===== config.mk =====
export PLATFORM = ihp-sg13g2
export DESIGN_NAME = cache_fill_ctrl_flat
export DESIGN_NICKNAME = d
export VERILOG_FILES = /design/src/rtl/cache_fill_ctrl_if.sv /design/src/rtl/cache_fill_ctrl.sv /design/src/flat_wrapper.sv
export SDC_FILE = /design/constraint.sdc
export NUM_CORES = 1
export LEC_CHECK = 0
export ABC_AREA = 1
export BUFFER_PORTS_ARGS = -buffer_cell sg13g2_buf_2
export CAP_MARGIN = 0
export CORE_MARGIN = 20
export CORE_UTILIZATION = 55
export CTS_CLUSTER_DIAMETER = 120
export DETAILED_ROUTE_END_ITERATION = 8
export GPL_TIMING_DRIVEN = 0
export PLACE_DENSITY_LB_ADDON = 0.3
export SYNTH_ARGS = -nofsm -noshare
export SYNTH_HDL_FRONTEND = slang
export SYNTH_SLANG_ARGS = --single-unit

===== constraint.sdc =====
create_clock -name clk -period 2.45 [get_ports clk]
set_clock_uncertainty 0.15 [all_clocks]
set_input_delay 0 -clock clk [delete_from_list [all_inputs] [get_ports clk]]
set_output_delay 0 -clock clk [all_outputs]
set_load 0.02 [all_outputs]

===== src/rtl/cache_fill_ctrl_if.sv =====
// Request, response, writeback and fill signals between the cache pipeline,
// the fill controller and the memory side.
interface cache_fill_ctrl_if #(
    parameter int IDX_W = 2,
    parameter int TAG_W = 8
);
    logic             req_vld;
    logic             req_rdy;
    logic [IDX_W-1:0] req_idx;
    logic [TAG_W-1:0] req_tag;
    logic             req_wr;

    logic             resp_vld;
    logic             resp_hit;
    logic [1:0]       resp_way;

    logic             wb_vld;
    logic             wb_rdy;
    logic [IDX_W-1:0] wb_idx;
    logic [TAG_W-1:0] wb_tag;
    logic [1:0]       wb_way;

    logic             fill_vld;
    logic             fill_rdy;
    logic [IDX_W-1:0] fill_idx;
    logic [TAG_W-1:0] fill_tag;
    logic [1:0]       fill_way;
    logic             fill_done;

    // Environment side: issues lookups and plays the memory.
    modport master (
        output req_vld, req_idx, req_tag, req_wr, wb_rdy, fill_rdy, fill_done,
        input  req_rdy, resp_vld, resp_hit, resp_way,
               wb_vld, wb_idx, wb_tag, wb_way,
               fill_vld, fill_idx, fill_tag, fill_way
    );

    // Controller side.
    modport slave (
        input  req_vld, req_idx, req_tag, req_wr, wb_rdy, fill_rdy, fill_done,
        output req_rdy, resp_vld, resp_hit, resp_way,
               wb_vld, wb_idx, wb_tag, wb_way,
               fill_vld, fill_idx, fill_tag, fill_way
    );
endinterface


===== src/rtl/cache_fill_ctrl.sv =====
// Replacement and miss sequencer for a 3-way set-associative cache: keeps
// tag/valid/dirty/matrix-LRU per set, answers lookups, runs writeback and fill.
module cache_fill_ctrl #(
    parameter int  SETS  = 4,
    parameter int  TAG_W = 8,
    localparam int IDX_W = $clog2(SETS)
) (
    input logic              clk,
    input logic              clr,
    cache_fill_ctrl_if.slave bus
);

    typedef enum logic [2:0] {
        IDLE,
        LOOKUP,
        WB_REQ,
        FILL_REQ,
        FILL_WAIT,
        RESP
    } state_e;

    state_e                           state_q, state_d;
    logic [IDX_W-1:0]                 idx_q, idx_d;
    logic [TAG_W-1:0]                 cap_tag_q, cap_tag_d;
    logic                             wr_q, wr_d;
    logic [1:0]                       way_q, way_d;
    logic                             hit_q, hit_d;
    logic [SETS-1:0][2:0][TAG_W-1:0]  tags_q, tags_d;
    logic [SETS-1:0][2:0]             valid_q, valid_d;
    logic [SETS-1:0][2:0]             dirty_q, dirty_d;
    logic [SETS-1:0][8:0]             lru_q, lru_d;

    logic       hit;
    logic [1:0] hit_way;
    logic [1:0] victim;

    // Field i (bits 3i+2:3i) bit j set: way i used more recently than way j.
    function automatic logic [8:0] lru_touch(input logic [8:0] lru, input logic [1:0] k);
        logic [8:0] r;
        r = lru;
        for (int i = 0; i < 3; i++) begin
            for (int j = 0; j < 3; j++) begin
                if (i == int'(k)) begin
                    r[3*i+j] = (j != i);
                end else if (j == int'(k)) begin
                    r[3*i+j] = 1'b0;
                end
            end
        end
        return r;
    endfunction

    function automatic logic [1:0] lru_way(input logic [8:0] lru);
        if (lru[8:6] == 3'b000) begin
            return 2'd2;
        end else if (lru[5:3] == 3'b000) begin
            return 2'd1;
        end else begin
            return 2'd0;
        end
    endfunction

    always_comb begin
        hit     = 1'b0;
        hit_way = 2'd0;
        for (int w = 2; w >= 0; w--) begin
            if (valid_q[idx_q][w] && (tags_q[idx_q][w] == cap_tag_q)) begin
                hit     = 1'b1;
                hit_way = 2'(w);
            end
        end
    end

    always_comb begin
        if (!valid_q[idx_q][0]) begin
            victim = 2'd0;
        end else if (!valid_q[idx_q][1]) begin
            victim = 2'd1;
        end else if (!valid_q[idx_q][2]) begin
            victim = 2'd2;
        end else begin
            victim = lru_way(lru_q[idx_q]);
        end
    end

    always_comb begin
        state_d   = state_q;
        idx_d     = idx_q;
        cap_tag_d = cap_tag_q;
        wr_d      = wr_q;
        way_d     = way_q;
        hit_d     = hit_q;
        tags_d    = tags_q;
        valid_d   = valid_q;
        dirty_d   = dirty_q;
        lru_d     = lru_q;

        case (state_q)
            IDLE: begin
                if (bus.req_vld) begin
                    idx_d     = bus.req_idx;
                    cap_tag_d = bus.req_tag;
                    wr_d      = bus.req_wr;
                    state_d   = LOOKUP;
                end
            end
            LOOKUP: begin
                if (hit) begin
                    lru_d[idx_q]            = lru_touch(lru_q[idx_q], hit_way);
                    dirty_d[idx_q][hit_way] = dirty_q[idx_q][hit_way] | wr_q;
                    hit_d                   = 1'b1;
                    way_d                   = hit_way;
                    state_d                 = RESP;
                end else begin
                    hit_d = 1'b0;
                    way_d = victim;
                    if (valid_q[idx_q][victim] && dirty_q[idx_q][victim]) begin
                        state_d = WB_REQ;
                    end else begin
                        state_d = FILL_REQ;
                    end
                end
            end
            WB_REQ: begin
                if (bus.wb_rdy) begin
                    state_d = FILL_REQ;
                end
            end
            FILL_REQ: begin
                if (bus.fill_rdy) begin
                    state_d = FILL_WAIT;
                end
            end
            FILL_WAIT: begin
                // Install only once the data is in; an abort before this leaves the set untouched.
                if (bus.fill_done) begin
                    tags_d[idx_q][way_q]  = cap_tag_q;
                    valid_d[idx_q][way_q] = 1'b1;
                    dirty_d[idx_q][way_q] = wr_q;
                    lru_d[idx_q]          = lru_touch(lru_q[idx_q], way_q);
                    hit_d                 = 1'b0;
                    state_d               = RESP;
                end
            end
            RESP: begin
                state_d = IDLE;
            end
            default: begin
                state_d = IDLE;
            end
        endcase
    end

    always_ff @(posedge clk or negedge clr) begin
        if (!clr) begin
            state_q   <= IDLE;
            idx_q     <= '0;
            cap_tag_q <= '0;
            wr_q      <= 1'b0;
            way_q     <= 2'd0;
            hit_q     <= 1'b0;
            tags_q    <= '0;
            valid_q   <= '0;
            dirty_q   <= '0;
            lru_q     <= '0;
        end else begin
            state_q   <= state_d;
            idx_q     <= idx_d;
            cap_tag_q <= cap_tag_d;
            wr_q      <= wr_d;
            way_q     <= way_d;
            hit_q     <= hit_d;
            tags_q    <= tags_d;
            valid_q   <= valid_d;
            dirty_q   <= dirty_d;
            lru_q     <= lru_d;
        end
    end

    assign bus.req_rdy  = (state_q == IDLE);
    assign bus.resp_vld = (state_q == RESP);
    assign bus.resp_hit = hit_q;
    assign bus.resp_way = way_q;

    assign bus.wb_vld   = (state_q == WB_REQ);
    assign bus.wb_idx   = idx_q;
    assign bus.wb_tag   = tags_q[idx_q][way_q];
    assign bus.wb_way   = way_q;

    assign bus.fill_vld = (state_q == FILL_REQ);
    assign bus.fill_idx = idx_q;
    assign bus.fill_tag = cap_tag_q;
    assign bus.fill_way = way_q;

endmodule


===== src/flat_wrapper.sv =====
// flat-port wrapper written by rule: the top's interface ports become plain ports
module cache_fill_ctrl_flat 
#(
    parameter int  SETS  = 4,
    parameter int  TAG_W = 8,
    localparam int IDX_W = $clog2(SETS)
)
  (clk, clr, bus_req_vld, bus_req_idx, bus_req_tag, bus_req_wr, bus_wb_rdy, bus_fill_rdy, bus_fill_done, bus_req_rdy, bus_resp_vld, bus_resp_hit, bus_resp_way, bus_wb_vld, bus_wb_idx, bus_wb_tag, bus_wb_way, bus_fill_vld, bus_fill_idx, bus_fill_tag, bus_fill_way);
  cache_fill_ctrl_if #(.IDX_W(2), .TAG_W(TAG_W)) bus_i ();
  input logic clk;
  input logic clr;
  input wire logic [$bits(bus_i.req_vld)-1:0] bus_req_vld;
  input wire logic [$bits(bus_i.req_idx)-1:0] bus_req_idx;
  input wire logic [$bits(bus_i.req_tag)-1:0] bus_req_tag;
  input wire logic [$bits(bus_i.req_wr)-1:0] bus_req_wr;
  input wire logic [$bits(bus_i.wb_rdy)-1:0] bus_wb_rdy;
  input wire logic [$bits(bus_i.fill_rdy)-1:0] bus_fill_rdy;
  input wire logic [$bits(bus_i.fill_done)-1:0] bus_fill_done;
  output wire logic [$bits(bus_i.req_rdy)-1:0] bus_req_rdy;
  output wire logic [$bits(bus_i.resp_vld)-1:0] bus_resp_vld;
  output wire logic [$bits(bus_i.resp_hit)-1:0] bus_resp_hit;
  output wire logic [$bits(bus_i.resp_way)-1:0] bus_resp_way;
  output wire logic [$bits(bus_i.wb_vld)-1:0] bus_wb_vld;
  output wire logic [$bits(bus_i.wb_idx)-1:0] bus_wb_idx;
  output wire logic [$bits(bus_i.wb_tag)-1:0] bus_wb_tag;
  output wire logic [$bits(bus_i.wb_way)-1:0] bus_wb_way;
  output wire logic [$bits(bus_i.fill_vld)-1:0] bus_fill_vld;
  output wire logic [$bits(bus_i.fill_idx)-1:0] bus_fill_idx;
  output wire logic [$bits(bus_i.fill_tag)-1:0] bus_fill_tag;
  output wire logic [$bits(bus_i.fill_way)-1:0] bus_fill_way;
  assign bus_i.req_vld = bus_req_vld;
  assign bus_i.req_idx = bus_req_idx;
  assign bus_i.req_tag = bus_req_tag;
  assign bus_i.req_wr = bus_req_wr;
  assign bus_i.wb_rdy = bus_wb_rdy;
  assign bus_i.fill_rdy = bus_fill_rdy;
  assign bus_i.fill_done = bus_fill_done;
  assign bus_req_rdy = bus_i.req_rdy;
  assign bus_resp_vld = bus_i.resp_vld;
  assign bus_resp_hit = bus_i.resp_hit;
  assign bus_resp_way = bus_i.resp_way;
  assign bus_wb_vld = bus_i.wb_vld;
  assign bus_wb_idx = bus_i.wb_idx;
  assign bus_wb_tag = bus_i.wb_tag;
  assign bus_wb_way = bus_i.wb_way;
  assign bus_fill_vld = bus_i.fill_vld;
  assign bus_fill_idx = bus_i.fill_idx;
  assign bus_fill_tag = bus_i.fill_tag;
  assign bus_fill_way = bus_i.fill_way;
  cache_fill_ctrl #(.SETS(SETS), .TAG_W(TAG_W)) u_core (.clk(clk), .clr(clr), .bus(bus_i));
endmodule

### After elaboration in Yosys (flattened, before gate mapping)

Cells that the tools add are included.

| storage, ports and cells | value |
|---|---|
| register bits | 173 |
| latch bits | 0 |
| RAM bits | 0 |
| memory bits (read-only) | 0 |
| input bits | 17 |
| output and inout port bits | 31 |
| logic and storage cells | 203 |
| memories | 0 |

| operators by class | value |
|---|---|
| add/sub/neg operators | 0 |
| multiply operators | 0 |
| divide/modulo/power cells | 0 |
| order comparisons | 7 |
| equality and inequality tests | 17 |
| shifts and indexed selects | 0 |
| muxes and demuxes | 129 |
| bitwise operators | 2 |
| reduce and logical (&&, ||, !) cells | 18 |

Operators by type and width:

| kind | number |
|---|---|
| $bwmux W96 | 1 |
| $mux W1 | 78 |
| $bwmux W36 | 2 |
| $mux W36 | 2 |
| $pmux W36 S2 | 1 |
| $bmux W24 S2 | 1 |
| $demux W24 S2 | 1 |
| $mux W24 | 2 |
| $mux W3 | 9 |
| $bwmux W12 | 2 |
| $eq A8 B8 Y1 | 3 |
| $mux W12 | 2 |
| $pmux W12 S2 | 1 |
| $bmux W9 S2 | 1 |
| $demux W9 S2 | 1 |
| $mux W9 | 2 |
| $bmux W8 S2 | 1 |
| $demux W8 S2 | 1 |
| $mux W2 | 8 |
| $mux W8 | 2 |
| $pmux W3 S5 | 1 |
| $bmux W3 S2 | 2 |
| $demux W3 S2 | 2 |
| $lt A2 B3 Y1 const B | 4 |
| 19 further kinds | 43 |

### Depth between registers and ports, before layout

Gate-level depths: netlist of run 1.

| logic depth | value |
|---|---|
| word-level depth | 16 |
| depth in mapped cells | 22 |
| depth with buffers taken out | 19 |

### Least setup slack after synthesis of run 1

Ideal clock, no wire load.

| timing path | value |
|---|---|
| path kind | reg-to-reg |
| from | reg u_core.idx_q[1], in the netlist u_core.bus.fill_idx[1] |
| to | reg u_core.lru_q[3] (netlist name) |
| setup time | 0.122 ns |
| arrival time | 1.630 ns |
| required time | 2.178 ns |
| slack | 0.548 ns |
| stages on the path, launching flop included | 19 |
| buffers on the path | 5 |
| clock period less this slack | 1.902 ns |
| cell sequence | dfrbpq_1 -> buf_16 -> inv_8 -> nor2_2 -> buf_8 -> nand2_1 -> nand2_2 -> nor2_1 -> o21ai_1 -> nor2_1 -> nand3_1 -> buf_4 -> nand2_2 -> nor2_2 -> nand2_2 -> nand3_1 -> buf_2 -> buf_8 -> mux2_1 |

| on the way | value |
|---|---|
| cells in the longest elaborated chain, start to end | 15 |
| elaborated cells between the ends (all ways) | 40 |
| classes of those cells | 2 x order compare; 5 x eq/ne; 27 x mux; 6 x reduce/logical |

Ends and longest elaborated chain:

| element | line | text |
|---|---|---|
| start, declared | cache_fill_ctrl.sv:23 | `logic [IDX_W-1:0] idx_q, idx_d;` |
| start signal, assigned | cache_fill_ctrl.sv:168 | `idx_q <= idx_d;` |
| $bmux W24 S2 | cache_fill_ctrl.sv:67 | `if (valid_q[idx_q][w] && (tags_q[idx_q][w] == cap_tag_q)) begin` |
| $mux W24 (implied by the code) | cache_fill_ctrl.sv:67 |  |
| $eq A8 B8 Y1 | cache_fill_ctrl.sv:67 |  |
| $logic_and A1 B1 Y1 | cache_fill_ctrl.sv:67 |  |
| $mux W2 (3 in a row) | cache_fill_ctrl.sv:67 |  |
| $logic_not A2 Y1 | cache_fill_ctrl.sv:45 | `end else if (j == int'(k)) begin` |
| $mux W1 | cache_fill_ctrl.sv:45 |  |
| $mux W1 | cache_fill_ctrl.sv:43 | `if (i == int'(k)) begin` |
| $mux W1 | cache_fill_ctrl.sv:108 | `if (hit) begin` |
| $mux W1 | cache_fill_ctrl.sv:98 | `case (state_q)` |
| $bwmux W36 | cache_fill_ctrl.sv:109 | `lru_d[idx_q] = lru_touch(lru_q[idx_q], hit_way);` |
| $mux W36 | cache_fill_ctrl.sv:108 |  |
| $pmux W36 S2 | cache_fill_ctrl.sv:98 |  |
| end signal, assigned | cache_fill_ctrl.sv:176 | `lru_q <= lru_d;` |
| end, declared | cache_fill_ctrl.sv:31 | `logic [SETS-1:0][8:0] lru_q, lru_d;` |

Parallel ways exist; a longest one is shown, timed or not. The select of a mux whose other input is x is not followed.
A chain may end at the register's enable or synchronous reset.

### Worst setup path in the final report of run 1

| timing path | value |
|---|---|
| from | reg u_core.state_q[0] |
| to | reg u_core.tags_q[38] (netlist name) |

| on the way | value |
|---|---|
| cells in the longest elaborated chain, start to end | 2 |

Ends and longest elaborated chain:

| element | line | text |
|---|---|---|
| start, declared | cache_fill_ctrl.sv:22 | `state_e state_q, state_d;` |
| start signal, assigned | cache_fill_ctrl.sv:167 | `state_q <= state_d;` |
| $eq A3 B3 Y1 | cache_fill_ctrl.sv:98 |  |
| $reduce_and A2 Y1 (no source line) | - |  |
| end signal, assigned | cache_fill_ctrl.sv:173 | `tags_q <= tags_d;` |
| end, declared | cache_fill_ctrl.sv:28 | `logic [SETS-1:0][2:0][TAG_W-1:0] tags_q, tags_d;` |

Every way passes these cells.

==> results of run 1 <==
-- timing repair --
| item | 4_1_cts | 5_1_grt |
|---|---|---|
| hold buffers | 26 | 0 |
| pin swaps | 1 | 6 |
| setup endpoints to repair | 61 | 60 |
| endpoints found under the hold margin | 36 | 0 |
| setup buffers | 4 | 18 |
| gates resized for setup | 19 | 34 |
-- kinds of logic (layout without fill, tap and decap cells) --
family,count (synthesis),after routing,synth area share [%]
mux,8,8,0.9029
flops,161,161,49.06
buf+inv,144,366,7.765
xor+xnor,9,9,0.8126
simple gates,593,593,29.17
compound gates,213,213,12.29
-- cells in the mapped netlist, types with 17 or more instances --
cell type / count
a21oi_1: 114
a22oi_1: 18
buf_1: 31
dfrbpq_1: 161
inv_1: 75
nand2_1: 230
nand3_1: 50
nor2_1: 204
nor2_2: 17
nor2b_1: 30
nor3_1: 22
o21ai_1: 79
-- final cells by class --
type	count	area, um2	share of cell area [%]
multi-input combinational	823	7024	36.30
clock inverter	1	5.443	0.02813
sequential	161	7891	40.78
clock buffer	49	1504	7.773
inverter	80	469.9	2.429
timing repair buffer	172	1678	8.673
buffer	64	778.4	4.023
-- sequential cells by signal (all words and copies together) (netlist names) --
signal and count:
u_core.bus.fill_idx 2, u_core.bus.fill_tag 8, u_core.bus.fill_way 2, u_core.bus.resp_hit 1
u_core.dirty_q 12, u_core.lru_q 24, u_core.state_q 3, u_core.tags_q 96
u_core.valid_q 12, u_core.wr_q 1
-- metrics by stage --
step	hold slack (ps)	setup slack, ps	cells	power (W)	util (%)
final	35.28	99.57	1350	0.01238	68.28
after global routing	30.66	-7.401	1350	0.01292	68.28
after CTS	6.111	5.664	1332	0.01212	67.29
after detailed placement	27.41	-484.1	1252	0.009164	60.20
after global placement	24.90	66.32	1175	0.008934	58.23
after floorplan	-52.99	548.2	1128	0.007686	-
-- power groups by stage --
stage / Clock (W) / Sequential [W] / Combinational, W
floorplan: 0 / 0.00500 / 0.00268
global placement: 0 / 0.00506 / 0.00387
detailed placement: 0 / 0.00507 / 0.00409
CTS: 0.00282 / 0.00505 / 0.00425
global route: 0.00295 / 0.00512 / 0.00486
finish: 0.00283 / 0.00506 / 0.00449
-- per-layer routing --
metal   track usage, %  up-vias  wire length, um
Metal1               -     4212                -
Metal2           28.48     4088            18670
Metal3           19.70      415            18290
Metal4           1.121       10             3416
Metal5               0        -               97
-- worst max path at each step --
| stage | from | endpoint | slack (ps) | depth (start not counted) |
|---|---|---|---|---|
| after floorplan | u_core.bus.fill_idx[1] | u_core.lru_q[3] | 550 | 18 |
| after global placement | clr | u_core.bus.fill_idx[1] | 70 | 1 |
| after detailed placement | u_core.bus.fill_idx[1] | u_core.lru_q[23] | -480 | 21 |
| after CTS | u_core.bus.fill_idx[1] | u_core.lru_q[23] | 6 | 21 |
| after global routing | u_core.state_q[0] | u_core.tags_q[38] | -7 | 13 |
| final | u_core.state_q[0] | u_core.tags_q[38] | 100 | 13 |
-- tightest hold or removal path: stages --
cell	delay, ps
dlygate4sd3_1	350
buf_2	70
nor2_1	30
a21oi_1	40
==> metrics.yaml, run 1 <==
reg2reg_from: "u_core.state_q[0]"
drtIter0Drc: 576
yosysTopAreaCellShare_pct: 49.06
cts.sinks: 161
mostFrequentLayoutCells: "nand2_1 (221), nor2_1 (194), dfrbpq_1 (159), a21oi_1 (113), buf_1 (112)"
area.growth.synth_to_final_pct: 20.36
grt_pass1_vias: 8580
finalCritPeriodShare_pct: 95.94
cts_tree: "built"
fillers: 1376
outcome: "complete, but fails checks"
ir_drop_uv: 17920
start_kind: "flip-flop"
fin_tns_setup_ps: 0
ys_types: 32
stdcell_area_mm2: 0.01935
cp.required_ps: 2540
max-cap-violations: 0
path_class: "flip-flop to flip-flop"
wl_per_cell_um: 29.99
wl_mm: 40.48
worstHoldPathType: "primary input to flip-flop"
final_antenna_net_count: 0
cp_max_fo: 8
synthFlopType: "dfrbpq_1"
overflow: 0
dpl_cell_area_mm2: 0.01706
grt_antenna_before_repair: 0
reg2regPathDepth: 13
path_delay_family: "buffers and inverters"
num_vias: 8725
ys_seq_elements: 161
regToRegEndpoint: "u_core.tags_q[38]"
cp_cell_sequence: "buf_1 -> nor2_1 -> nand2_1 -> buf_2 -> nor2_1 -> inv_1 -> buf_2 -> buf_1 -> nor2_1 -> buf_2 -> buf_1 -> nand2_1 -> o21ai_1"
post-dp-hpwl_mm: 30.35
final_common_cell: "nand2_1"
fp.dieW_um: 211.0
netlist_top_cells_area: "dfrbpq_1 (49%), nand2_1 (10%), nor2_1 (9.2%), a21oi_1 (6.4%), o21ai_1 (4.5%)"
setup_violations: 0
syn_area_mm2: 0.01608
regToRegSetupSlack_ps: 100
die_h_um: 211.0
cts_max_path_buffers: 3
firstDrtPassIters: 5
cp_slowest_stage_delay_ps: 370
n_tap_cell: 0
syn_nets: 1145
grt_max_degree: 17
layout-drive-gt1-share_pct: 15.70
pwr_density_cell_mw_per_mm2: 639.7
antenna_cells: 0
clkSlewWorstSetupHoldPaths_ps: 30
fmax_ghz: 0.4255
core_area_mm2: 0.02834
yosysWarnings: 1
rows: 44
gp_congestion: 0.5301
crit_buf_inv: 7
comb_power_share_pct: 36.3
max-slew-margin-rel_pct: 81.65
dieArea_mm2: 0.04451
worstMarginPinSlew_ps: 460.0
p_leak_nw: 701.4
cts_root_buffer: "buf_8"
swShare_pct: 32.65
synth_top_area_cell: "dfrbpq_1"
p_int_w: 0.008335
final_hold_viol_count: 0
power_frac_seq_pct: 40.9
synth.avg_cell_area_um2: 14.25
switching_power_w: 0.004042
whs_endpoint: "u_core.bus.fill_tag[3]"
via_per_inst: 6.463
crit_slowest_cell: "nor2_1"
cts_made_buffers: 49
clock_latency_ps: 370
io_buffers: 47
htreeDepth: 5
grt_util_all_layers_pct: 12.06
pin_count: 48
drv_fanout: 1
crit_arrival_ps: 2440
period_needed_ps: 2350
endpoint_kind: "flip-flop"
min_path_cells: 4
power_frac_clock_pct: 22.9
initial_core_util_pct: 56.73
slew_violations: 0
drc: 0
nets: 1368
synth_cells: 1128
grt_pass1_wl_mm: 61.08
violations: "fanout limit"
worstHoldStart: "bus_req_tag[3]"
seq_area_frac_synth_pct: 49.06
Note: power is estimated with default switching activity, not from simulation.
==> run 2, diff against run 1 <==
--- a/config.mk
+++ b/config.mk
@@ -14,6 +14,7 @@
 export DETAILED_ROUTE_END_ITERATION = 8
 export GPL_TIMING_DRIVEN = 0
 export PLACE_DENSITY_LB_ADDON = 0.3
+export RECOVER_POWER = 100
 export SYNTH_ARGS = -nofsm -noshare
 export SYNTH_HDL_FRONTEND = slang
 export SYNTH_SLANG_ARGS = --single-unit
==> run 2 against run 1 <==
The flow still finishes with violations (fanout limit). Global-route usage unchanged. Setup slack better by 0.52 ps. Cell area fell by 0.30%. Sequential power about the same. Flip-flop and latch count stayed put. Fmax is essentially flat. Highest routed layer unchanged. First-iteration DRC count up 8.2%. Die area unchanged. Largest cell class unchanged. Power fell by 0.46%. Critical path type unchanged. Register-to-register slack about the same. Core utilization shrank 0.20 points.
==> metrics.yaml, run 2 (same netlist as run 1, synthesis figures left out) <==
outcome: "complete, but fails checks"
violations: "fanout limit"
busiest_layer: "Metal2"
wl_metal2_mm: 18.50
cp_cell_sequence: "buf_16 -> buf_8 -> buf_4 -> buf_8 -> buf_4 -> nand3_1 -> nand2_2 -> nor2_2 -> xnor2_1 -> nor2_2 -> nor2b_2 -> nand2_2 -> nand2_2 -> nor2_2 -> nand2_2 -> buf_1 -> nand2_2 -> buf_1 -> nor3_1 -> a21oi_1"
min_path_cells: 4
post-dp-hpwl_mm: 30.35
fmax_ghz: 0.4255
reg2regPathDepth: 20
fin_tns_setup_ps: 0
dieArea_mm2: 0.04451
final_common_cell: "nand2_1"
endpoint_kind: "flip-flop"
antenna_cells: 0
grt_pass1_wl_mm: 61.08
use_metal2_pct: 28.48
area.growth.synth_to_final_pct: 20.00
drv_fanout: 1
worstHoldPathType: "primary input to flip-flop"
crit_buf_inv: 7
htreeDepth: 5
dpl_cell_area_mm2: 0.01706
wl_per_cell_um: 29.88
initial_core_util_pct: 56.73
worstMarginPinSlew_ps: 436.0
wl_mm: 40.34
reg2reg_from: "u_core.bus.fill_idx[1]"
use_metal3_pct: 19.70
layout-drive-gt1-share_pct: 13.33
cts_tree: "built"
io_buffers: 47
n_tap_cell: 0
final_antenna_net_count: 0
use_metal4_pct: 1.121
period_needed_ps: 2350
overflow: 0
firstDrtPassIters: 5
ir_drop_uv: 17970
max-cap-violations: 0
cts_root_buffer: "buf_8"
grt_util_all_layers_pct: 12.06
finalCritPeriodShare_pct: 95.91
drc: 0
grt_antenna_before_repair: 0
pin_count: 48
cp_slowest_stage_delay_ps: 210
cts_made_buffers: 49
die_h_um: 211.0
p_leak_nw: 699.8
cts.sinks: 161
clock_latency_ps: 370
nets: 1368
core_area_mm2: 0.02834
fp.dieW_um: 211.0
dr_wl_metal4_mm: 3.466
fillers: 1398
cp.required_ps: 2550
gp_congestion: 0.5301
path_class: "flip-flop to flip-flop"
crit_slowest_cell: "dfrbpq_2"
start_kind: "flip-flop"
worstHoldStart: "bus_req_tag[3]"
rows: 44
crit_path_frequent_cell: "nand2_2"
cp_max_fo: 8
final_util_pct: 68.07
clkSlewWorstSetupHoldPaths_ps: 30
grt_pass1_vias: 8580
mostFrequentLayoutCells: "nand2_1 (221), nor2_1 (194), dfrbpq_1 (159), buf_1 (144), a21oi_1 (113)"
max-slew-margin-rel_pct: 82.61
pwr_density_cell_mw_per_mm2: 638.7
dr_wl_metal3_mm: 18.28
slew_violations: 0
num_vias: 8735
path_delay_family: "simple AND/OR/NAND/NOR gates"
setup_violations: 0
via_per_inst: 6.470
final_hold_viol_count: 0
drtIter0Drc: 623
whs_ps: 32.20
top_regs: "u_core.tags_q: 96 flops, u_core.lru_q: 24 flops"
crit_arrival_ps: 2450
whs_endpoint: "u_core.bus.fill_tag[3]"
stdcell_area_mm2: 0.01929
grt_max_degree: 17
regToRegEndpoint: "u_core.dirty_q[0]"
cts_max_path_buffers: 3
regToRegSetupSlack_ps: 100
largest_register_ffs: 96
regMostFlops: "u_core.tags_q"
[run 2: how the worst max path moves through the flow]
stage / from / to / cells past startpoint
after floorplan: u_core.bus.fill_idx[1] / u_core.lru_q[3] / 18
after global placement: clr / u_core.bus.fill_idx[1] / 1
after detailed placement: u_core.bus.fill_idx[1] / u_core.lru_q[23] / 21
after CTS: u_core.bus.fill_idx[1] / u_core.lru_q[23] / 21
after global routing: u_core.state_q[0] / u_core.tags_q[38] / 13
final: u_core.bus.fill_idx[1] / u_core.dirty_q[0] / 20
[run 2: area by class of cell]
class / instances / area (um2) / share of cell area (%)
sequential: 161 / 7891 / 40.90
timing repair buffer: 172 / 1628 / 8.436
inverter: 80 / 469.9 / 2.436
clock buffer: 49 / 1504 / 7.797
multi-input combinational: 823 / 7024 / 36.41
buffer: 64 / 771.1 / 3.997
clock inverter: 1 / 5.443 / 0.02821
[run 2: metal layers]
| metal | vias up | part of all wire, % |
|---|---|---|
| Metal4 | 15 | 8.6 |
| Metal2 | 4062 | 46 |
| Metal5 | - | 0.23 |
| Metal1 | 4213 | - |
| Metal3 | 445 | 45 |
[run 2: per-stage QoR]
stage                     setup slack (ps)  instances  power [W]
after detailed placement            -484.1       1252   0.009164
after global routing                -7.388       1350    0.01287
final                                100.1       1350    0.01232
after CTS                            5.664       1332    0.01212
after floorplan                      548.2       1128   0.007686
after global placement               66.32       1175   0.008934
[run 2: worst register-to-register path, delay by kind of cell (launching register included)]
family | cells | stage delay [ps]
AO/OA/AOI/OAI | 1 | 80
XOR/XNOR | 1 | 110
buffers and inverters | 7 | 740
flip-flops | 1 | 210
AND/OR/NAND/NOR | 11 | 940
[run 2: what timing repair did]
action	4_1_cts	5_1_grt
setup endpoints to repair	61	60
hold buffers	26	0
hold endpoints to repair	36	0
pin swaps	1	6
gates resized for setup	19	34
setup buffers	4	18
[run 2: where the power goes]
part | internal (W) | total (W) | switching (W)
combinational | 0.00163 | 0.00444 | 0.00281
sequential | 0.00472 | 0.00505 | 0.000331
clock | 0.00194 | 0.00283 | 0.000893
total | 0.00829 | 0.0123 | 0.00403
==> run 3, diff against run 2 <==
--- a/config.mk
+++ b/config.mk
@@ -8,7 +8,7 @@
 export ABC_AREA = 1
 export BUFFER_PORTS_ARGS = -buffer_cell sg13g2_buf_2
 export CAP_MARGIN = 0
-export CORE_MARGIN = 20
+export CORE_MARGIN = 24
 export CORE_UTILIZATION = 55
 export CTS_CLUSTER_DIAMETER = 120
 export DETAILED_ROUTE_END_ITERATION = 8
==> run 3 against run 2 <==
The run still ends with fanout limit unresolved. Clock-buffer cell count unchanged. First-iteration DRC count up 3.2%. Sequential power about the same. Register-to-register slack worse by 80 ps. Largest cell class unchanged. Global-route usage down 0.79 points. Fmax down 3.4%. Critical endpoint is now u_core.tags_q[11]. Die area up 7.7%. Flip-flop and latch count unchanged. Clock power about the same. Core utilization down 0.52 points.
==> metrics.yaml, run 3 (same netlist as run 1, synthesis figures left out) <==
violations: "fanout limit"
setup_violations: 0
dieArea_mm2: 0.04795
whs_ps: 21.91
wl_mm: 41.74
cts_tree: "built"
max-cap-violations: 0
p_leak_nw: 711.5
core_area_mm2: 0.02842
swShare_pct: 32.84
power_w: 0.01233
comb_power_share_pct: 36.0
nets: 1360
mostFrequentLayoutCells: "nand2_1 (223), nor2_1 (200), dfrbpq_1 (161), buf_1 (125), a21oi_1 (114)"
firstDrtPassIters: 5
dr_wl_metal3_mm: 18.88
finalWorstSetupSlack_ps: 17.23
final_util_pct: 67.55
drc: 0
worstMarginPinSlew_ps: 481.0
io_buffers: 47
drtIter0Drc: 643
clock_latency_ps: 380
cts_made_buffers: 49
final_cell_count_no_fill: 1342
path_class: "flip-flop to flip-flop"
top_regs: "u_core.tags_q: 96 flops, u_core.lru_q: 24 flops"
cts_root_buffer: "buf_8"
fmax_ghz: 0.4111
worstHoldStart: "bus_req_idx[0]"
period_needed_ps: 2433
max-slew-margin-rel_pct: 80.82
rsz0062_at_grt: "yes"
pwr_density_cell_mw_per_mm2: 642.0
endpoint_kind: "flip-flop"
fp.dieW_um: 219.0
ir_drop_uv: 22590
htreeDepth: 5
p_int_w: 0.008276
gp_congestion: 0.5262
grt_pass1_wl_mm: 60.88
overflow: 0
reg2regPathDepth: 13
cts.sinks: 161
power_frac_clock_pct: 23.0
cts_max_path_buffers: 3
crit_arrival_ps: 2510
clkSlewWorstSetupHoldPaths_ps: 30
wl_metal2_mm: 19.34
regToRegSetupSlack_ps: 20
die_h_um: 219.0
n_tap_cell: 0
final_antenna_net_count: 0
regMostFlops: "u_core.tags_q"
cp_max_fo: 8
grt_util_all_layers_pct: 11.27
grt_pass1_vias: 8481
start_kind: "flip-flop"
whs_endpoint: "u_core.bus.fill_idx[0]"
placed_cells: 1252
switching_power_w: 0.004048
via_per_inst: 6.646
wl_per_cell_um: 31.10
finalCritPeriodShare_pct: 99.30
slew_violations: 0
worstHoldPathType: "primary input to flip-flop"
area.growth.synth_to_final_pct: 19.41
min_path_cells: 4
largest_register_ffs: 96
layout-drive-gt1-share_pct: 13.64
outcome: "complete, but fails checks"
highest_layer: "Metal5"
antenna_cells: 0
power_frac_seq_pct: 41.0
post-dp-hpwl_mm: 30.49
regToRegEndpoint: "u_core.tags_q[11]"
num_vias: 8919
rows: 44
grt_antenna_before_repair: 0
pin_count: 48
initial_core_util_pct: 56.57
cp.required_ps: 2530
dr_wl_metal4_mm: 3.443
fillers: 1387
final_hold_viol_count: 0
final_common_cell: "nand2_1"
reg2reg_from: "u_core.state_q[0]"
grt_max_degree: 17
drv_fanout: 1
pre_cts_slack_ps: -415.1
run 3: cell count changes in the layout (fill, tap and decap cells not counted), sizes merged:
| cell | before | now |
|---|---|---|
| dlygate4sd3 | 26 | 23 |
| buf | 259 | 254 |
run 3: through the flow:
stage	TNS, ps	area (um2)
floorplan	0	16080
global placement	0	16500
detailed placement	-12840	17060
CTS	0	19020
global route	-3024	19200
finish	0	19200
run 3: worst max-delay path: stages, from the launching register on:
cell and delay, ps:
dfrbpq_1 160, buf_1 120, nor2_1 120, nand2_1 60
buf_2 140, nor2_1 100, inv_1 140, buf_2 120
buf_1 180, nor2_1 420, buf_2 210, buf_1 210
nand2_1 90, o21ai_1 60
run 3: how the worst max path moves through the flow:
stage,startpoint,slack (ps),endpoint,cells after the start
2_1_floorplan,u_core.bus.fill_idx[1],550,u_core.lru_q[3],18
3_3_place_gp,clr,50,u_core.tags_q[7],1
3_5_place_dp,u_core.bus.fill_idx[1],-420,u_core.lru_q[32],20
4_1_cts,u_core.bus.fill_idx[1],8,u_core.lru_q[23],21
5_1_grt,u_core.state_q[0],-150,u_core.tags_q[11],13
6_report,u_core.state_q[0],20,u_core.tags_q[11],13
run 3: power groups by stage:
| stage | Clock [W] | Combinational (W) | Sequential, W |
|---|---|---|---|
| 2_1_floorplan | 0 | 0.00268 | 0.00500 |
| 3_3_place_gp | 0 | 0.00389 | 0.00506 |
| 3_5_place_dp | 0 | 0.00410 | 0.00506 |
| 4_1_cts | 0.00282 | 0.00426 | 0.00504 |
| 5_1_grt | 0.00295 | 0.00481 | 0.00511 |
| 6_report | 0.00284 | 0.00443 | 0.00505 |
run 3: what timing repair did:
action | in CTS | in global routing
pin swaps | 3 | 8
endpoints found under the setup margin | 67 | 68
setup buffers | 5 | 12
endpoints found under the hold margin | 32 | 1
hold buffers | 22 | 1
resized for setup | 20 | 27
run 3: area by class of cell:
type	count	area, um2	area share (%)
Timing Repair Buffer	164	1564	8.147
Multi-Input combinational cell	823	6989	36.40
Clock inverter	1	5.443	0.02835
Clock buffer	49	1504	7.835
Inverter	80	469.9	2.448
Buffer	64	778.4	4.054
Sequential cell	161	7887	41.08
run 3: per-layer routing:
metal | GRT usage [%] | vias up
Metal1 | - | 4203
Metal2 | 26.60 | 4268
Metal3 | 18.65 | 444
Metal4 | 0.7248 | 4
Metal5 | 0 | -
